==> src/rtl/vend_ctrl_multi.sv <==
`default_nettype none
// ============================================================================
// Module   : vend_ctrl_multi
// Purpose  : Multi-item vending controller: coin credit, priced selections
//            with quantity against per-item stock, greedy change payout.
// Revision : 1.0 - initial release
// ============================================================================
module vend_ctrl_multi #(
    parameter int                               NUM_ITEMS  = 5,
    parameter int                               PRICE_W    = 8,
    parameter logic [NUM_ITEMS*PRICE_W-1:0]     PRICES     = {8'd135, 8'd75, 8'd5, 8'd45, 8'd10},
    parameter int                               QTY_W      = 3,
    parameter int                               STOCK_W    = 4,
    parameter int                               INIT_STOCK = 10,
    parameter int                               CREDIT_W   = 10,
    parameter int                               MAX_CREDIT = 500
) (
    input  logic                            clk,
    input  logic                            rst,
    input  logic                            coin_valid,
    input  logic [2:0]                      coin_sel,
    output logic                            coin_reject,
    input  logic                            sel_valid,
    input  logic [$clog2(NUM_ITEMS)-1:0]    sel_item,
    input  logic [QTY_W-1:0]                sel_qty,
    input  logic                            cancel,
    input  logic                            restock_valid,
    input  logic [$clog2(NUM_ITEMS)-1:0]    restock_item,
    input  logic [STOCK_W-1:0]              restock_qty,
    output logic                            vend_valid,
    output logic [$clog2(NUM_ITEMS)-1:0]    vend_item,
    output logic [QTY_W-1:0]                vend_qty,
    output logic                            err_valid,
    output logic [1:0]                      err_code,
    output logic                            chg_valid,
    output logic [2:0]                      chg_denom,
    input  logic                            chg_ready,
    output logic [CREDIT_W-1:0]             credit,
    output logic [NUM_ITEMS*STOCK_W-1:0]    stock_flat,
    output logic                            busy
);

    localparam int c_item_w = $clog2(NUM_ITEMS);
    localparam int c_cost_w = PRICE_W + QTY_W;
    localparam int c_cmp_w  = (c_cost_w > CREDIT_W) ? c_cost_w : CREDIT_W;
    localparam int c_sum_w  = ((STOCK_W > QTY_W) ? STOCK_W : QTY_W) + 2;
    localparam logic [STOCK_W-1:0]  c_stock_max  = '1;
    localparam logic [CREDIT_W:0]   c_max_credit = (CREDIT_W+1)'(MAX_CREDIT);

    typedef enum logic [2:0] {
        S_IDLE   = 3'd0,
        S_HOLD   = 3'd1,
        S_CHECK  = 3'd2,
        S_VEND   = 3'd3,
        S_CHANGE = 3'd4
    } state_t;

    state_t                 r_state;
    state_t                 w_state_nxt;
    logic [CREDIT_W-1:0]    r_credit;
    logic [CREDIT_W-1:0]    w_credit_nxt;
    logic [STOCK_W-1:0]     r_stock     [NUM_ITEMS];
    logic [STOCK_W-1:0]     w_stock_nxt [NUM_ITEMS];
    logic [STOCK_W-1:0]     w_cur_stock;
    logic [c_item_w-1:0]    r_item;
    logic [QTY_W-1:0]       r_qty;
    logic [c_cost_w-1:0]    r_cost;

    logic                   r_coin_reject;
    logic                   r_vend_valid;
    logic [c_item_w-1:0]    r_vend_item;
    logic [QTY_W-1:0]       r_vend_qty;
    logic                   r_err_valid;
    logic [1:0]             r_err_code;

    logic                   w_idle_hold;
    logic [CREDIT_W:0]      w_coin_sum;
    logic                   w_coin_ok;
    logic                   w_capture;
    logic                   w_bad;
    logic                   w_short;
    logic                   w_poor;
    logic                   w_ok;
    logic                   w_vend_go;
    logic                   w_err_go;
    logic [1:0]             w_err_code;
    logic [2:0]             w_chg_code;
    logic                   w_chg_valid;
    logic                   w_chg_take;

    function automatic logic [CREDIT_W-1:0] f_denom_val(input logic [2:0] code);
        case (code)
            3'd0:    f_denom_val = CREDIT_W'(5);
            3'd1:    f_denom_val = CREDIT_W'(10);
            3'd2:    f_denom_val = CREDIT_W'(20);
            3'd3:    f_denom_val = CREDIT_W'(50);
            3'd4:    f_denom_val = CREDIT_W'(100);
            default: f_denom_val = '0;
        endcase
    endfunction

    // Credit is always a multiple of 5, so the greedy pick always terminates.
    function automatic logic [2:0] f_greedy(input logic [CREDIT_W-1:0] c);
        if (c >= CREDIT_W'(100))     f_greedy = 3'd4;
        else if (c >= CREDIT_W'(50)) f_greedy = 3'd3;
        else if (c >= CREDIT_W'(20)) f_greedy = 3'd2;
        else if (c >= CREDIT_W'(10)) f_greedy = 3'd1;
        else                         f_greedy = 3'd0;
    endfunction

    function automatic logic [PRICE_W-1:0] f_price(input logic [c_item_w-1:0] item);
        f_price = '0;
        for (int i = 0; i < NUM_ITEMS; i++) begin
            if (int'(item) == i) f_price = PRICES[i*PRICE_W +: PRICE_W];
        end
    endfunction

    always_comb begin
        w_cur_stock = '0;
        for (int i = 0; i < NUM_ITEMS; i++) begin
            if (int'(r_item) == i) w_cur_stock = r_stock[i];
        end
    end

    always_comb begin
        w_idle_hold = (r_state == S_IDLE) || (r_state == S_HOLD);
        w_coin_sum  = {1'b0, r_credit} + {1'b0, f_denom_val(coin_sel)};
        w_coin_ok   = coin_valid && w_idle_hold && (coin_sel <= 3'd4) && (w_coin_sum <= c_max_credit);
        w_capture   = w_idle_hold && sel_valid && !cancel;

        w_bad       = (int'(r_item) >= NUM_ITEMS) || (r_qty == '0);
        w_short     = c_sum_w'(w_cur_stock) < c_sum_w'(r_qty);
        w_poor      = c_cmp_w'(r_cost) > c_cmp_w'(r_credit);
        w_ok        = !w_bad && !w_short && !w_poor;
        w_vend_go   = (r_state == S_CHECK) && w_ok;
        w_err_go    = (r_state == S_CHECK) && !w_ok;
        w_err_code  = w_bad ? 2'd3 : (w_short ? 2'd2 : 2'd1);

        w_chg_code  = f_greedy(r_credit);
        w_chg_valid = (r_state == S_CHANGE) && (r_credit != '0);
        w_chg_take  = w_chg_valid && chg_ready;
    end

    // Next-state and credit update.
    always_comb begin
        w_state_nxt  = r_state;
        w_credit_nxt = r_credit;
        case (r_state)
            S_IDLE, S_HOLD: begin
                if (w_coin_ok) w_credit_nxt = w_coin_sum[CREDIT_W-1:0];
                if (cancel) begin
                    if (r_state == S_HOLD) w_state_nxt = S_CHANGE;
                    else if (w_coin_ok)    w_state_nxt = S_HOLD;
                end else if (sel_valid) begin
                    w_state_nxt = S_CHECK;
                end else if (w_coin_ok) begin
                    w_state_nxt = S_HOLD;
                end
            end
            S_CHECK: begin
                w_state_nxt = S_VEND;
                if (w_ok) w_credit_nxt = CREDIT_W'(c_cmp_w'(r_credit) - c_cmp_w'(r_cost));
            end
            S_VEND: begin
                w_state_nxt = (r_credit != '0) ? S_HOLD : S_IDLE;
            end
            S_CHANGE: begin
                if (w_chg_take) w_credit_nxt = r_credit - f_denom_val(w_chg_code);
                if (w_credit_nxt == '0) w_state_nxt = S_IDLE;
            end
            default: w_state_nxt = S_IDLE;
        endcase
    end

    generate
        for (genvar gi = 0; gi < NUM_ITEMS; gi++) begin : g_stock
            logic [c_sum_w-1:0] w_inc;
            logic [c_sum_w-1:0] w_dec;
            logic [c_sum_w-1:0] w_sum;
            assign w_inc = (restock_valid && int'(restock_item) == gi) ? c_sum_w'(restock_qty) : '0;
            assign w_dec = (w_vend_go && int'(r_item) == gi) ? c_sum_w'(r_qty) : '0;
            // A successful vend guarantees stock >= qty, so the sum never underflows.
            assign w_sum = c_sum_w'(r_stock[gi]) + w_inc - w_dec;
            assign w_stock_nxt[gi] = (w_sum > c_sum_w'(c_stock_max)) ? c_stock_max : w_sum[STOCK_W-1:0];
            assign stock_flat[gi*STOCK_W +: STOCK_W] = r_stock[gi];
        end
    endgenerate

    always_ff @(posedge clk or negedge rst) begin
        if (!rst) r_state <= S_IDLE;
        else      r_state <= w_state_nxt;
    end

    always_ff @(posedge clk or negedge rst) begin
        if (!rst) begin
            r_credit      <= '0;
            r_item        <= '0;
            r_qty         <= '0;
            r_cost        <= '0;
            r_coin_reject <= 1'b0;
            r_vend_valid  <= 1'b0;
            r_vend_item   <= '0;
            r_vend_qty    <= '0;
            r_err_valid   <= 1'b0;
            r_err_code    <= '0;
            for (int i = 0; i < NUM_ITEMS; i++) r_stock[i] <= STOCK_W'(INIT_STOCK);
        end else begin
            r_credit      <= w_credit_nxt;
            r_coin_reject <= coin_valid && !w_coin_ok;
            r_vend_valid  <= w_vend_go;
            r_err_valid   <= w_err_go;
            for (int i = 0; i < NUM_ITEMS; i++) r_stock[i] <= w_stock_nxt[i];
            if (w_capture) begin
                r_item <= sel_item;
                r_qty  <= sel_qty;
                r_cost <= c_cost_w'(f_price(sel_item)) * c_cost_w'(sel_qty);
            end
            if (w_vend_go) begin
                r_vend_item <= r_item;
                r_vend_qty  <= r_qty;
            end
            if (w_err_go) r_err_code <= w_err_code;
        end
    end

    assign coin_reject = r_coin_reject;
    assign vend_valid  = r_vend_valid;
    assign vend_item   = r_vend_item;
    assign vend_qty    = r_vend_qty;
    assign err_valid   = r_err_valid;
    assign err_code    = r_err_code;
    assign chg_valid   = w_chg_valid;
    assign chg_denom   = w_chg_valid ? w_chg_code : 3'd0;
    assign credit      = r_credit;
    assign busy        = (r_state == S_CHECK) || (r_state == S_VEND) || (r_state == S_CHANGE);

endmodule
`default_nettype wire

==> config.mk <==
export PLATFORM = asap7
export DESIGN_NAME = vend_ctrl_multi
export DESIGN_NICKNAME = d
export VERILOG_FILES = /design/src/rtl/vend_ctrl_multi.sv
export SDC_FILE = /design/constraint.sdc
export NUM_CORES = 1
export LEC_CHECK = 0
export BUFFER_PORTS_ARGS = -buffer_cell BUFx2_ASAP7_75t_R
export CAP_MARGIN = 20
export CORE_ASPECT_RATIO = 0.6
export CORE_MARGIN = 1.2
export CORE_UTILIZATION = 50
export CORNER = TC
export CTS_BUF_LIST = BUFx8_ASAP7_75t_R
export DETAILED_ROUTE_END_ITERATION = 12
export PLACE_DENSITY = 0.78
export SYNTH_ARGS = -nofsm -noshare
export SYNTH_HDL_FRONTEND = slang
export SYNTH_SLANG_ARGS = --single-unit
export TNS_END_PERCENT = 50
==> constraint.sdc <==
# times in ps, capacitances in fF
create_clock -name clk -period 820 [get_ports clk]
set_clock_uncertainty 20 [all_clocks]
set_input_delay 164 -clock clk [delete_from_list [all_inputs] [get_ports clk]]
set_output_delay 164 -clock clk [all_outputs]
set_load 0.5 [all_outputs]
==> results_dict.tcl, run 1 <==
set metrics [dict create \
    layout-drive-gt1-share 0.367 \
    multiInputGateArea_um2 67.4 \
    relSlewSlack 0.287 \
    ys.warnings.count 1 \
    clock-sinks 60 \
    synthDistinctLibCells 55 \
    clock_latency_ps 53 \
    cts_tree "built" \
    num_antenna_cells 0 \
    min_path_type "flip-flop to flip-flop" \
    endpoint_kind "flip-flop" \
    ant_nets 0 \
    post_drt_wl_per_cell_um 2.29 \
    setup_violations 0 \
    core_area_um2 189 \
    area.growth.synth_to_final_pct 9.64 \
    h-tree-depth 3 \
    crit_fanout 10 \
    tightest_slew_ps 228 \
    netlist_area_um2 98.0 \
    clockBufferDepth 2 \
    worstSetupStartpointType "input port" \
    grt_overflow_total 0 \
    die-area_um2 271 \
    p_leak_uw 0.0788 \
    min_period_ps 757 \
    die_w_um 20.5 \
    final_cell_mix "86 x INVx1, 68 x BUFx2, 66 x AO21x1, 60 x DFFASRHQNx1, 60 x TIEHIx1" \
    fillers 1016 \
    synth_flop_cell "DFFASRHQNx1" \
    max_freq_ghz 1.32 \
    drt_wl_total_um 2230 \
    cts-resized-gates 0 \
    numCtsBuffers 9 \
    path_clk_slew_ps 14 \
    die_h_um 13.2 \
    firstDrtPassIters 4 \
    drc_errors 0 \
    synth.ff_latch_count 60 \
    cts_hold_repair.buffers 0 \
    hold_slack_ps 51.5 \
    num_vias 7870 \
    postCtsSetupBuffers 0 \
    timing.rr.start "r_item[0]" \
    rows 39 \
    seqCellArea_um2 22.7 \
    grt_pass1_wl_um 3490 \
    final_util 0.568 \
    placed_area_um2 105 \
    vdd_drop_max_uv 2580 \
    hold_viol 0 \
    drt_iter0_markers 241 \
    status "finished, final reports clean" \
    fin_nets 947 \
    worstSetupPathType "input port to flip-flop" \
    worstPathRequired_ps 834 \
    root_buffer "BUFx8" \
    io_buffers 68 \
    synthCells 784 \
    synthArstFlopShare 1.00 \
    fin_setup_tns_ps 0 \
    ff2ff_path_depth 16 \
    finalMaxSlewViolations 0 \
    hold_depth 2 \
    ioPinCount 69 \
    critical_path.startpoint "coin_sel[1]" \
    worstPathArrival_ps 771 \
    yosysSeqAreaShare 0.232 \
    dpl.hpwl_um 1770 \
    period_share 0.923 \
    final_area_um2 107 \
    power.density_mw_per_mm2 9770 \
    grt_usage 0.0987 \
    holdCritStartpoint "err_code[1]" \
    rsz0062_at_grt "no" \
    syn_avg_cell_area_um2 0.125 \
    layout_commonest_cell "INVx1" \
    grt_pass1_vias 6660 \
    grt_max_degree 61 \
    drv_cap 0 \
    start_util 0.518 \
    gp_congestion 0.573 \
    viasPerCell 8.06 \
]
[final timing paths]
kind,slack (ps),endpoint
max,63,credit[3]
min,52,err_code[1]
max reg2reg,75,stock_flat[15]
min reg2reg,52,err_code[1]
max in group asynchronous,534,stock_flat[3]
min in group asynchronous,128,stock_flat[10]
[Yosys cell counts, types with 19 or more instances]
library cell / n / share of area
OA21x2: 41 / 0.043
OAI21x1: 19 / 0.023
OR2x2: 27 / 0.024
AO21x1: 66 / 0.059
AND2x2: 44 / 0.039
DFFASRHQNx1: 60 / 0.23
OR3x1: 35 / 0.031
FAx1: 29 / 0.060
AND3x1: 51 / 0.046
NOR2x1: 31 / 0.028
INVx1: 86 / 0.038
XNOR2x2: 43 / 0.070
NAND2x1: 45 / 0.040
BUFx2: 20 / 0.015
[critical path, cell delays in order]
cell,delay (ps)
BUFx2,25
OR3x1,43
OR2x2,32
FAx1,24
INVx1,30
OA22x2,35
OA22x2,25
OA22x2,32
AO21x1,23
AO21x1,20
OA211x2,39
FAx1,30
NAND2x1,22
OR2x2,30
AND5x1,27
INVx1,9
AO221x2,32
AND3x1,66
OR2x2,38
OA21x2,21
[cell type report]
cell class,instances,share of cell area
clock buffers,13,0.0212
clock inverters,1,0.000678
multi-input cells,592,0.627
tie cells,60,0.0244
inverters,92,0.0383
well taps,78,0.0212
repair buffers,80,0.0559
flip-flops and latches,60,0.212
[power by group]
| group | internal, µW | leakage (µW) | switching [µW] | total (µW) |
|---|---|---|---|---|
| Sequential | 147 | 0.0106 | 69.2 | 216 |
| Clock | 53.8 | 0.00318 | 32.4 | 86.2 |
| Combinational | 378 | 0.0650 | 370 | 748 |
[per-layer routing]
| layer | vias up | track usage | part of all wire | wire length (µm) |
|---|---|---|---|---|
| M7 | - | 0 | 0 | 0 |
| M6 | 0 | 0 | 0 | 0 |
| M5 | 0 | 0.0168 | 0.022 | 50 |
| M4 | 71 | 0.0328 | 0.16 | 364 |
| M3 | 720 | 0.160 | 0.41 | 917 |
| M2 | 4266 | 0.278 | 0.40 | 898 |
| M1 | 2813 | - | - | - |
[flip-flops by register name (all words and copies together), names as in the netlist]
name         flops
r_cost          10
vend_item        3
credit          10
coin_reject      1
err_code         2
vend_valid       1
r_qty            3
vend_qty         3
r_state          3
stock_flat      20
r_item           3
err_valid        1
[metrics by stage]
step | total power [µW] | instances | worst slack, ps
after global routing | 1090 | 976 | 41.7
after floorplan | 873 | 843 | 42.3
final | 1050 | 976 | 62.9
after CTS | 1050 | 976 | 67.6
after global placement | 954 | 962 | 22.7
after detailed placement | 960 | 962 | 14.3
[cell families after synthesis]
family,Yosys count,synth area share
xor gates and xnor gates,52,0.0851
AOI/OAI and AO/OA,218,0.255
buffers and inverters,131,0.0803
adders and majority gates,47,0.0845
other,1,0.000446
and+or+nand+nor,275,0.263
DFF,60,0.232
No activity file was read; power rests on OpenSTA's default activity.
==> inputs of run 2 (changes only) <==
- ABC_AREA: unset -> 1
- TNS_END_PERCENT: 50 -> 100
==> run 2 against run 1 <==
- critical path type is now flip-flop to flip-flop
- flip-flop and latch count stayed put
- hold slack worse by 8.3 ps
- core utilization is 0.57 points higher
- routed wire length fell by 13%
- critical path depth fell by 1
- combinational power shrank 15%
- global-route usage shrank 0.63 points
- sequential power down 12%
- total power decreased by 14%
- synthesized cell count increased by 0.38%
- via count shrank 11%
- highest routed layer unchanged
- clock-buffer cell count shrank 2
==> results_dict.tcl, run 2 <==
set metrics [dict create \
    clock_latency_ps 53 \
    worstSetupStartpointType "flip-flop" \
    dpl.hpwl_um 1610 \
    ioPinCount 69 \
    timing.rr.end "stock_flat[12]" \
    critPathCapture "stock_flat[12]" \
    largest_reg_flops 20 \
    placed_area_um2 101 \
    grt_pass1_wl_um 3090 \
    clockBufferDepth 2 \
    synth_top_cell_by_area "DFFASRHQNx1" \
    fin_nets 962 \
    fin_setup_tns_ps 0 \
    synthCells 787 \
    postCtsSetupBuffers 0 \
    hold_viol 0 \
    worstPathArrival_ps 726 \
    start_util 0.516 \
    min_path_type "flip-flop to flip-flop" \
    status "finished, final reports clean" \
    layout_commonest_cell "INVx1" \
    firstDrtPassIters 6 \
    final_area_um2 103 \
    ant_nets 0 \
    stdcell_count 990 \
    p_leak_uw 0.0740 \
    timing.rr.start "credit[4]" \
    synth_comb_area_leader "simple AND/OR/NAND/NOR gates" \
    drt_wl_total_um 1950 \
    ys.warnings.count 1 \
    clock-sinks 60 \
    root_buffer "BUFx8" \
    yosys-top-cells-count "142 x INVx1, 89 x NAND2x1, 85 x NOR2x1, 60 x DFFASRHQNx1, 59 x AO21x1" \
    synth_flop_cell "DFFASRHQNx1" \
    crit_fanout 11 \
    period_share 0.868 \
    cts-resized-gates 0 \
    drt_iter0_markers 168 \
    yosysSeqAreaShare 0.245 \
    setup_violations 0 \
    drc_errors 0 \
    h-tree-depth 3 \
    synthDistinctLibCells 42 \
    die_w_um 20.0 \
    synthArstFlopShare 1.00 \
    reg2reg_slack_ps 109 \
    gp_congestion 0.583 \
    grt_overflow_total 0 \
    synth_compound_gate_area_share 0.206 \
    cts_tree "built" \
    io_buffers 68 \
    relSlewSlack 0.285 \
    finalMaxSlewViolations 0 \
    critical_path.startpoint "credit[4]" \
    final_cell_mix "142 x INVx1, 89 x NAND2x1, 85 x NOR2x1, 68 x BUFx2" \
    num_antenna_cells 0 \
    rsz0062_at_grt "no" \
    rows 38 \
    max_freq_ghz 1.41 \
    path_clk_slew_ps 15 \
    yosysMostFrequentCell "INVx1" \
    worstSetupPathType "flip-flop to flip-flop" \
    die_h_um 13.0 \
    min_period_ps 711 \
    grt_max_degree 61 \
    area.growth.synth_to_final_pct 11.1 \
    cts_hold_repair.buffers 0 \
    viasPerCell 7.04 \
    syn_avg_cell_area_um2 0.118 \
    synthTopCellsByArea "DFFASRHQNx1 24%, NAND2x1 8.4%, NOR2x1 8.0%" \
    die-area_um2 259 \
    netlist_area_um2 93.0 \
    synth-simple-area-share 0.321 \
    place_inst 975 \
    endpoint_kind "flip-flop" \
    vdd_drop_max_uv 2330 \
    ff2ff_path_depth 19 \
    numCtsBuffers 9 \
    netlist.area_leader.share 0.245 \
    worstPathRequired_ps 834 \
    grt_pass1_vias 6119 \
    grt_usage 0.0924 \
    holdCritStartpoint "r_cost[7]" \
    tightest_slew_ps 229 \
    power.density_mw_per_mm2 8770 \
    synth_xor_area_frac 0.0554 \
    synth.ff_latch_count 60 \
    num_vias 6970 \
    drv_cap 0 \
    core_area_um2 180 \
    post_drt_wl_per_cell_um 1.97 \
    synthAdderAreaFrac 0.0736 \
    layout-drive-gt1-share 0.232 \
]
-- run 2: cell types whose count changed in the layout (fill, tap and decap cells not counted), moves of 11 or more --
cell,previous run,this run
AND3x1,51,37
AOI21x1,16,36
INVx1,86,142
MAJx2,18,7
NAND2x1,45,89
NOR2x1,31,85
OA211x2,18,2
OA21x2,41,13
OAI21x1,19,42
OR2x2,27,2
OR3x1,35,10
XNOR2x2,43,9
XOR2x2,9,22
-- run 2: kinds of logic after synthesis --
logic type / after synthesis
simple gates: 308
compound gates: 177
buf+inv: 173
flops: 60
fa+ha+maj: 36
xor+xnor: 32
other cells: 1
-- run 2: how the worst min path moves through the flow --
stage / slack [ps] / to / cells after the start
detailed placement: 43 / r_cost[7] / 1
finish: 43 / r_cost[7] / 1
global placement: 43 / r_cost[7] / 1
floorplan: 40 / r_cost[7] / 1
CTS: 43 / r_cost[7] / 1
global route: 45 / r_cost[7] / 1
-- run 2: power breakdown --
group / total, µW / switching [µW] / internal, µW / leakage (µW)
sequential: 189 / 47.5 / 142 / 0.0106
clock: 81.6 / 34.6 / 47.0 / 0.00293
combinational: 634 / 360 / 274 / 0.0604
total: 905 / 442 / 463 / 0.0740
-- run 2: final cells by class --
cell class | count | area (µm²)
flip-flops and latches | 60 | 22.7
fillers | 1022 | 76.8
inverters | 155 | 7.22
clock inverters | 4 | 0.292
tie cells | 60 | 2.62
repair buffers | 71 | 5.22
clock buffers | 11 | 1.92
multi-input cells | 553 | 61.0
well taps | 76 | 2.22
-- run 2: metrics by stage --
stage	utilization	hold WS (ps)	total power (µW)	setup WS, ps
2_1_floorplan	-	39.9	745	175
3_3_place_gp	0.561	43.1	817	110
3_5_place_dp	0.561	43.2	823	96.6
4_1_cts	0.573	43.0	905	112
5_1_grt	0.573	45.4	943	75.0
6_report	0.573	43.2	905	109
-- run 2: critical path, stage by stage (launching register included) --
cell and delay [ps]:
DFFASRHQNx1 111, NOR2x1 52, NOR2x1 25, AND3x1 33, AND3x1 29, NAND2x1 12, OAI21x1 13, NAND3x2 20
NOR2x1 57, AND2x4 44, NAND2x1 14, FAx1 85, FAx1 32, INVx1 27, AO21x1 31, OAI21x1 9
AO21x1 30, AND2x2 24, INVx1 9, OAI21x1 8
-- run 2: layer usage --
metal / routed length (µm) / vias up / track usage
M1: - / 2614 / -
M2: 816 / 3777 / 0.252
M3: 785 / 514 / 0.154
M4: 292 / 65 / 0.0267
M5: 52 / 0 / 0.0221
M6: 0 / 0 / 0
M7: 0 / - / 0
==> inputs of run 3 (changes only) <==
- BUFFER_PORTS_ARGS: -buffer_cell BUFx2_ASAP7_75t_R -> unset
- DONT_BUFFER_PORTS: unset -> 1
- PLACE_DENSITY: 0.78 -> 0.75
==> run 3 against run 2 <==
- core utilization is 2.8 points lower
- flip-flop and latch count stayed put
- maximum frequency is 0.49% lower
- via count is 4.1% lower
- non-clock buffer count is 70 lower
- worst setup slack worse by 3.5 ps
- clock power hardly changed
- cell count is 7.0% lower
- register-to-register slack worse by 4 ps
- first-iteration DRC count is 20% lower
- critical path depth stayed put
- routed wire length is 0.56% lower
==> results_dict.tcl, run 3 (synthesized netlist as in run 2, its figures left out) <==
set metrics [dict create \
    final_cell_mix "143 x INVx1, 89 x NAND2x1, 85 x NOR2x1, 60 x DFFASRHQNx1, 60 x TIEHIx1" \
    area.growth.synth_to_final_pct 5.57 \
    vdd_drop_max_uv 2050 \
    crit_chain "INVx1, AND3x1, AOI22x1, NAND3x1, NAND2x1, OAI21x1, NAND3x2, NOR2x1, AND2x4, NAND2x1, FAx1, FAx1, INVx1, AO21x1, OAI21x1, AO21x1, AND2x2, INVx1, OAI21x1" \
    grt_pass1_wl_um 3070 \
    root_buffer "BUFx8" \
    min_period_ps 715 \
    relSlewSlack 0.354 \
    ant_nets 0 \
    grt_pass1_vias 5747 \
    hold_viol 0 \
    seqCellArea_um2 22.7 \
    hold_slack_ps 43.7 \
    drv_cap 0 \
    num_vias 6682 \
    tightest_slew_ps 207 \
    postCtsSetupBuffers 0 \
    worst_hold_path.endpoint "r_cost[7]" \
    cts_hold_repair.buffers 0 \
    critPathMaxStageDelay_ps 86 \
    post_drt_wl_per_cell_um 2.10 \
    worstSetupPathType "flip-flop to flip-flop" \
    cts-resized-gates 0 \
    rsz0062_at_grt "no" \
    num_antenna_cells 0 \
    timing.rr.start "r_item[0]" \
    viasPerCell 7.26 \
    io_buffers 0 \
    grt_overflow_total 0 \
    die-area_um2 259 \
    layout-drive-gt1-share 0.168 \
    h-tree-depth 3 \
    p_comb_frac 0.687 \
    numCtsBuffers 9 \
    clkPwrFrac 0.093 \
    reg2reg_slack_ps 105 \
    firstDrtPassIters 4 \
    clock-sinks 60 \
    layout_commonest_cell "INVx1" \
    holdCritStartpoint "r_cost[7]" \
    crit_fanout 11 \
    setup_violations 0 \
    timing.rr.end "stock_flat[12]" \
    worstSetupStartpointType "flip-flop" \
    period_share 0.872 \
    internal-power_uw 441 \
    seqPwrFrac 0.219 \
    largest_reg_flops 20 \
    dpl.hpwl_um 1590 \
    ioPinCount 69 \
    drt_iter0_markers 135 \
    fin_setup_tns_ps 0 \
    slowest_stage "FAx1" \
    design_power_total_uw 871 \
    core_area_um2 180 \
    drc_errors 0 \
    gp_congestion 0.577 \
    die_w_um 20.0 \
    grt_usage 0.0923 \
    rows 38 \
    netSwitchingPower_uw 430 \
    hold_depth 1 \
    m4_length_um 319 \
    worstPathRequired_ps 834 \
    cts_tree "built" \
    clockBufferDepth 2 \
    grt_max_degree 61 \
    die_h_um 13.0 \
    finalMaxSlewViolations 0 \
    wl_m3_um 749 \
    p_leak_uw 0.0679 \
    fillers 992 \
    multiInputGateArea_um2 61.0 \
    status "finished, final reports clean" \
    ff2ff_path_depth 19 \
    max_freq_ghz 1.40 \
    path_clk_slew_ps 15 \
    clock_latency_ps 53 \
    endpoint_kind "flip-flop" \
    min_path_type "flip-flop to flip-flop" \
    swShare 0.494 \
    worstPathArrival_ps 729 \
    power.density_mw_per_mm2 8870 \
    drt_wl_total_um 1940 \
    start_util 0.516 \
    wl_m2_um 806 \
    fin_nets 892 \
]
-- run 3: final cells by class --
type                       instances  share of cell area
clock buffer                      11              0.0196
clock inverter                     5             0.00327
inverter                         155              0.0735
multi-input combinational        553               0.622
sequential                        60               0.232
tap                               76              0.0226
tie                               60              0.0267
timing repair buffer               1            0.000891
-- run 3: routing by layer --
layer	vias to the layer above	GRT usage	part of all wire
M7	-	0	0
M6	0	0	0
M5	0	0.0173	0.031
M4	62	0.0323	0.16
M3	512	0.146	0.39
M2	3634	0.260	0.42
M1	2474	-	-
-- run 3: worst max-delay path, delay by kind of cell, from the launching register on --
kind	cells	cell delay (ps)
flops	1	79
buf+inv	3	68
simple gates	8	271
fa+ha+maj	2	119
compound gates	6	131
-- run 3: stage by stage --
stage	setup slack, ps	std cells	area, µm²	util
6_report	105	921	98.1	0.545
5_1_grt	75.9	921	98.1	0.545
4_1_cts	112	921	98.1	0.545
3_5_place_dp	107	905	95.9	0.533
3_3_place_gp	104	905	95.9	0.533
2_1_floorplan	175	846	95.5	-
-- run 3: worst max-delay path by stage --
stage / start / endpoint / slack, ps / depth (start not counted)
global placement: coin_sel[0] / credit[7] / 104 / 19
CTS: r_item[0] / stock_flat[12] / 112 / 19
detailed placement: r_item[0] / stock_flat[12] / 107 / 19
finish: r_item[0] / stock_flat[12] / 105 / 19
floorplan: coin_sel[0] / credit[8] / 175 / 20
global route: r_item[0] / stock_flat[12] / 76 / 19
-- run 3: power by group through the flow --
stage | logic, µW | registers [µW] | clock network [µW]
floorplan | 572 | 173 | 0
global placement | 595 | 191 | 0
detailed placement | 598 | 192 | 0
CTS | 600 | 190 | 82.7
global route | 631 | 194 | 86.2
finish | 599 | 191 | 81.3
